--- config.mk ---
export PLATFORM = ihp-sg13g2
export DESIGN_NAME = arb_client
export DESIGN_NICKNAME = d
export VERILOG_FILES = /design/src/rtl/arb_pkg.sv /design/src/rtl/arb_job_fifo.sv /design/src/rtl/arb_client.sv
export SDC_FILE = /design/constraint.sdc
export NUM_CORES = 1
export LEC_CHECK = 0
export BUFFER_PORTS_ARGS = -buffer_cell sg13g2_buf_2
export CORE_ASPECT_RATIO = 0.9
export CORE_UTILIZATION = 30
export CTS_BUF_LIST = sg13g2_buf_2
export CTS_CLUSTER_DIAMETER = 50
export DETAILED_ROUTE_END_ITERATION = 7
export GPL_TIMING_DRIVEN = 0
export SLEW_MARGIN = 20
export SYNTH_ARGS = -nofsm -noshare
export SYNTH_HDL_FRONTEND = slang
export SYNTH_SLANG_ARGS = --single-unit
--- constraint.sdc ---
create_clock -name clk -period 1 [get_ports clk]
set_input_delay 0.05 -clock clk [delete_from_list [all_inputs] [get_ports clk]]
set_output_delay 0.05 -clock clk [all_outputs]
set_load 0.01 [all_outputs]
--- src/rtl/arb_pkg.sv ---
// Shared types for the 2-way arbiter and its requester-side clients.
package arb_pkg;
  localparam int ARB_N = 2;

  typedef logic [ARB_N-1:0] arb_vec_t;

  typedef enum logic [1:0] {
    IDLE    = 2'd0,
    REQ     = 2'd1,
    OWN     = 2'd2,
    RELEASE = 2'd3
  } client_state_e;
endpackage

--- src/rtl/arb_job_fifo.sv ---
// Small job queue. There is no bypass path, so a pushed entry reaches
// dout one cycle after the push. A push when full or a pop when empty is
// ignored.
module arb_job_fifo #(
  parameter int DEPTH = 4,
  parameter int W     = 4
) (
  input  logic         clk,
  input  logic         reset,
  input  logic         push,
  input  logic         pop,
  input  logic [W-1:0] din,
  output logic [W-1:0] dout,
  output logic         full,
  output logic         empty
);
  localparam int AW = $clog2(DEPTH);
  localparam logic [AW:0] FULL_CNT = (AW+1)'(DEPTH);

  logic [W-1:0]  mem_q [DEPTH];
  logic [AW-1:0] wr_q, rd_q;
  logic [AW:0]   cnt_q;
  logic          do_push, do_pop;

  assign full    = (cnt_q == FULL_CNT);
  assign empty   = (cnt_q == '0);
  assign do_push = push && !full;
  assign do_pop  = pop && !empty;
  assign dout    = mem_q[rd_q];

  // Storage holds no state that matters after reset, so it is left unreset.
  always_ff @(posedge clk) begin
    if (do_push) mem_q[wr_q] <= din;
  end

  // Pointers and occupancy; the pointers wrap naturally because DEPTH is a power of 2.
  always_ff @(posedge clk or posedge reset) begin
    if (reset) begin
      wr_q  <= '0;
      rd_q  <= '0;
      cnt_q <= '0;
    end else begin
      if (do_push) wr_q <= wr_q + 1'b1;
      if (do_pop)  rd_q <= rd_q + 1'b1;
      case ({do_push, do_pop})
        2'b10:   cnt_q <= cnt_q + 1'b1;
        2'b01:   cnt_q <= cnt_q - 1'b1;
        default: ;
      endcase
    end
  end
endmodule

--- src/rtl/arb_client.sv ---
// Requester-side agent: queues ownership jobs, requests the bus, and holds it
// for job_len+1 beats. It handles grant loss (preemption) and a bounded
// wait for grant (timeout).
module arb_client
  import arb_pkg::*;
#(
  parameter int CLIENT_ID  = 0,
  parameter int FIFO_DEPTH = 4,
  parameter int LEN_W      = 4,
  parameter int TIMEOUT    = 15
) (
  input  logic             clk,
  input  logic             reset,
  input  logic             job_valid,
  input  logic [LEN_W-1:0] job_len,
  output logic             job_ready,
  input  arb_vec_t         grant,
  output arb_vec_t         request,
  output logic             owned,
  output logic             done,
  output logic             timeout_err,
  output logic             preempted
);
  localparam int WAIT_W = $clog2(TIMEOUT + 1);
  localparam logic [WAIT_W-1:0] WAIT_LAST = WAIT_W'(TIMEOUT - 1);

  client_state_e     state_q, state_d;
  logic [LEN_W-1:0]  beats_q, beats_d;
  logic [WAIT_W-1:0] wait_q, wait_d;
  logic              req_q, req_d;
  logic              owned_q, owned_d;
  logic              done_q, done_d;
  logic              tmo_q, tmo_d;
  logic              pre_q, pre_d;
  logic              alive_q;

  logic              q_full, q_empty, q_pop;
  logic [LEN_W-1:0]  q_dout;
  logic              my_grant;
  logic              grant_unused;

  assign my_grant     = grant[CLIENT_ID];
  assign grant_unused = ^grant;

  // alive_q keeps job_ready low while reset is held and for the reset cycle itself.
  assign job_ready = alive_q && !q_full;

  arb_job_fifo #(.DEPTH(FIFO_DEPTH), .W(LEN_W)) u_fifo (
    .clk   (clk),
    .reset (reset),
    .push  (job_valid && job_ready),
    .pop   (q_pop),
    .din   (job_len),
    .dout  (q_dout),
    .full  (q_full),
    .empty (q_empty)
  );

  // Next state: the grant check comes before the timeout or beat checks, so a grant on the last wait cycle wins.
  always_comb begin
    state_d = state_q;
    beats_d = beats_q;
    wait_d  = wait_q;
    req_d   = req_q;
    owned_d = owned_q;
    done_d  = 1'b0;
    tmo_d   = 1'b0;
    pre_d   = 1'b0;
    q_pop   = 1'b0;
    case (state_q)
      IDLE: begin
        if (!q_empty) begin
          q_pop   = 1'b1;
          beats_d = q_dout;
          wait_d  = '0;
          req_d   = 1'b1;
          state_d = REQ;
        end
      end
      REQ: begin
        if (my_grant) begin
          owned_d = 1'b1;
          state_d = OWN;
        end else if (wait_q == WAIT_LAST) begin
          req_d   = 1'b0;
          tmo_d   = 1'b1;
          state_d = IDLE;
        end else begin
          wait_d = wait_q + 1'b1;
        end
      end
      OWN: begin
        if (!my_grant) begin
          // Keep the remaining beats; the request stays up to win the bus back.
          pre_d   = 1'b1;
          owned_d = 1'b0;
          wait_d  = '0;
          state_d = REQ;
        end else if (beats_q == '0) begin
          req_d   = 1'b0;
          owned_d = 1'b0;
          state_d = RELEASE;
        end else begin
          beats_d = beats_q - 1'b1;
        end
      end
      RELEASE: begin
        if (!my_grant) begin
          done_d  = 1'b1;
          state_d = IDLE;
        end
      end
      default: state_d = IDLE;
    endcase
  end

  // State, counter and output registers; reset drops any job in flight.
  always_ff @(posedge clk or posedge reset) begin
    if (reset) begin
      state_q <= IDLE;
      beats_q <= '0;
      wait_q  <= '0;
      req_q   <= 1'b0;
      owned_q <= 1'b0;
      done_q  <= 1'b0;
      tmo_q   <= 1'b0;
      pre_q   <= 1'b0;
      alive_q <= 1'b0;
    end else begin
      state_q <= state_d;
      beats_q <= beats_d;
      wait_q  <= wait_d;
      req_q   <= req_d;
      owned_q <= owned_d;
      done_q  <= done_d;
      tmo_q   <= tmo_d;
      pre_q   <= pre_d;
      alive_q <= 1'b1;
    end
  end

  // Only this client's bit of the request vector is ever driven.
  always_comb begin
    request            = '0;
    request[CLIENT_ID] = req_q;
  end

  assign owned       = owned_q;
  assign done        = done_q;
  assign timeout_err = tmo_q;
  assign preempted   = pre_q;
endmodule

==> impl_metrics.sql <==
INSERT INTO impl_metrics (metric_group, metric, value, unit) VALUES
('clock_network', 'htreeDepth', '3', ''),
('outcome', 'status', 'complete, but fails checks', ''),
('floorplanning', 'initial_core_util', '0.318', ''),
('power', 'power', '5.49', 'mW'),
('critical_path', 'cp.arrival', '1170', 'ps'),
('floorplanning', 'taps', '0', ''),
('detailed_routing', 'route.final.wire_length', '5600', 'um'),
('cells_and_area', 'antenna-diode-count', '0', ''),
('clock_network', 'clock-root-buffer', 'sg13g2_buf_2', ''),
('critical_path', 'critPathLaunch', 'u_fifo.cnt_q[0]$_DFFE_PP0P_', ''),
('floorplanning', 'die-area', '20800', 'sq um'),
('min_path', 'holdCritPathClass', 'in2reg', ''),
('critical_path', 'crit_fanout', '7', ''),
('cells_and_area', 'fillers', '700', ''),
('detailed_routing', 'detailroute.via_count', '1443', ''),
('placed_design', 'dp_hpwl', '3910', 'um'),
('timing', 'finalHoldViolations', '0', ''),
('detailed_routing', 'post_route_drc_violation_count', '0', ''),
('global_route', 'grt_overflow', '0', ''),
('global_route', 'grt_pass1_vias', '1470', ''),
('yosys', 'number_of_flip_flops_and_latches_in_the_synthesized_netlist', '39', ''),
('global_route', 'grt_max_degree', '9', ''),
('yosys', 'synth.area.top_cells', 'sg13g2_dfrbpq_1, sg13g2_mux2_1, sg13g2_mux4_1, sg13g2_o21ai_1, sg13g2_nand2_1', ''),
('yosys', 'share_of_synthesized_cell_area_in_and_or_nand_and_nor_gates', '0.159', ''),
('power', 'vdd_drop_max', '12000', 'uV'),
('cells_and_area', 'seq_area', '1920', 'sq um'),
('cells_and_area', 'layout.nets', '263', ''),
('detailed_routing', 'avgRoutedWirePerCell', '22.1', 'um'),
('clock_network', 'cts-root-to-sink-buffers', '2', ''),
('yosys', 'synth_comb_area_leader', 'multiplexers', ''),
('global_route', 'track_usage', '0.0393', ''),
('yosys', 'avgSynthCellArea', '20.0', 'sq um'),
('cells_and_area', 'most-common-layout-cells', 'sg13g2_dfrbpq_1, sg13g2_buf_2, sg13g2_buf_1', ''),
('yosys', 'library_cell_with_the_largest_summed_area_after_synthesis', 'sg13g2_dfrbpq_1', ''),
('yosys', 'postSynthCellCount', '178', ''),
('timing', 'max_freq', '990', 'MHz'),
('global_route', 'antenna_found_initial', '0', ''),
('timing', 'max_slew.worst_pin.slew', '235', 'ps'),
('timing', 'setup_viol', '1', ''),
('power', 'cellLeakagePower', '453', 'nW'),
('outcome', 'violations', 'setup timing', ''),
('timing', 'final.period_utilization', '1.01', ''),
('floorplanning', 'site_row_count', '26', ''),
('min_path', 'startpoint_of_the_tightest_hold_check_path', 'job_valid', ''),
('timing', 'timing.clock.skew', '17.3', 'ps'),
('detailed_routing', 'detail_route.vias_per_cell', '5.70', ''),
('yosys', 'yosys_warnings', '1', ''),
('placed_design', 'gp_congestion', '0.461', ''),
('clock_network', 'cts_tree', 'done', ''),
('timing', 'rsz0062_at_grt', 'true', ''),
('clock_network', 'worst_skew_pair.late_latency', '270', 'ps'),
('yosys', 'mappedNetlistArea', '3570', 'sq um'),
('cells_and_area', 'flow.area_growth_from_synthesis', '22.3', '%'),
('critical_path', 'worstReg2RegStart', 'u_fifo.cnt_q[0]$_DFFE_PP0P_', ''),
('floorplanning', 'die_height', '138', 'um'),
('yosys', 'yosys.cell_types.count', '34', ''),
('critical_path', 'crit_path_start_kind', 'flop', ''),
('detailed_routing', 'first_pass_iters', '4', ''),
('yosys', 'ys_seq_area_frac', '0.536', ''),
('min_path', 'hold_path_depth', '4', ''),
('floorplanning', 'die_width', '150', 'um'),
('timing', 'final.min_clock_period', '1010', 'ps'),
('critical_path', 'critical_path_class', 'reg2reg', ''),
('clock_network', 'inserted_clock_buffers', '9', ''),
('timing', 'final_critical_path_setup_slack', '-10.3', 'ps'),
('timing', 'fanout_violations', '0', ''),
('placed_design', 'dp_worst_setup_slack', '-199', 'ps'),
('cells_and_area', 'mostFrequentLayoutCell', 'sg13g2_dfrbpq_1', ''),
('clock_network', 'clkSinkCount', '39', ''),
('clock_network', 'clk_pin_slew', '70', 'ps'),
('critical_path', 'critPathCaptureType', 'flop', '');
==> state kept, by name, summed over array words and instances (netlist names) <==
signal        flops
preempted         1
u_fifo.wr_q       2
u_fifo.mem_q     16
alive_q           1
state_q           2
u_fifo.cnt_q      3
beats_q           4
owned             1
u_fifo.rd_q       2
timeout_err       1
req_q             1
done              1
wait_q            4
==> cell type report <==
class                      count  share of cell area
inverter                      10              0.0125
buffer                         8              0.0179
clock buffer                   9              0.0187
timing repair buffer          51               0.131
sequential                    39               0.440
clock inverter                 1             0.00125
multi-input combinational    117               0.349
tie                           18              0.0300
==> what timing repair did <==
action | 4_1_cts | 5_1_grt
pin swaps | 6 | 14
endpoints found under the setup margin | 28 | 19
gates resized for setup | 13 | 14
endpoints found under the hold margin | 15 | 0
hold buffers | 5 | 0
setup buffers | 6 | 16
==> final timing paths <==
path,end,slack [ps]
max,beats_q[0]$_DFFE_PP0P_,-10
min,u_fifo.wr_q[0]$_DFFE_PP0P_,40
max reg2reg,beats_q[0]$_DFFE_PP0P_,-10
min reg2reg,owned$_DFFE_PP0P_,310
max in group asynchronous,u_fifo.rd_q[1]$_DFFE_PP0P_,500
min in group asynchronous,wait_q[0]$_DFFE_PP0P_,180
==> worst max-delay path: stages (launching register included) <==
cell and delay, ps:
sg13g2_dfrbpq_2 210, sg13g2_buf_8 80, sg13g2_buf_16 70, sg13g2_or3_1 200, sg13g2_buf_2 110, sg13g2_a221oi_1 130, sg13g2_or2_1 100
==> synthesized netlist by cell type (5+ instances only) <==
library cell and n:
sg13g2_dfrbpq_1 39, sg13g2_mux2_1 21, sg13g2_nand2_1 11, sg13g2_nor2_1 11, sg13g2_inv_1 10, sg13g2_o21ai_1 10
sg13g2_a21oi_1 6, sg13g2_nor3_1 6, sg13g2_buf_1 5, sg13g2_mux4_1 5, sg13g2_nand3_1 5, sg13g2_or2_1 5
sg13g2_xnor2_1 5
==> through the flow <==
step | instances | hold slack (ps) | setup TNS (ps) | utilization | instance area [sq um]
6_report | 253 | 39.0 | -10.3 | 0.388 | 4360
4_1_cts | 238 | 53.5 | 0 | 0.371 | 4170
2_1_floorplan | 194 | 179 | 0 | - | 3680
3_3_place_gp | 207 | 268 | -133 | 0.338 | 3800
5_1_grt | 253 | 16.8 | -269 | 0.388 | 4360
3_5_place_dp | 218 | 269 | -3530 | 0.346 | 3880
==> cell families (layout without fill, tap and decap cells) <==
group	count (synthesis)	in the layout
and+or+nand+nor	60	60
AOI/OAI and AO/OA	24	24
buffers and inverters	20	79
DFF	39	39
xor gates and xnor gates	7	7
muxes	26	26
other	2	18
==> report_power, final <==
group / internal [mW] / total (mW) / switching, mW
Combinational: 1.03 / 1.78 / 0.747
Sequential: 2.94 / 3.20 / 0.257
Clock: 0.180 / 0.515 / 0.335
Total: 4.15 / 5.49 / 1.34
==> routing by layer <==
metal	up-vias	global-route usage	wire (um)
Metal1	787	-	-
Metal2	641	0.0935	2970
Metal3	15	0.0662	2580
Metal4	0	0	45
Metal5	-	0	0
Note: power is estimated with default switching activity, not from simulation.
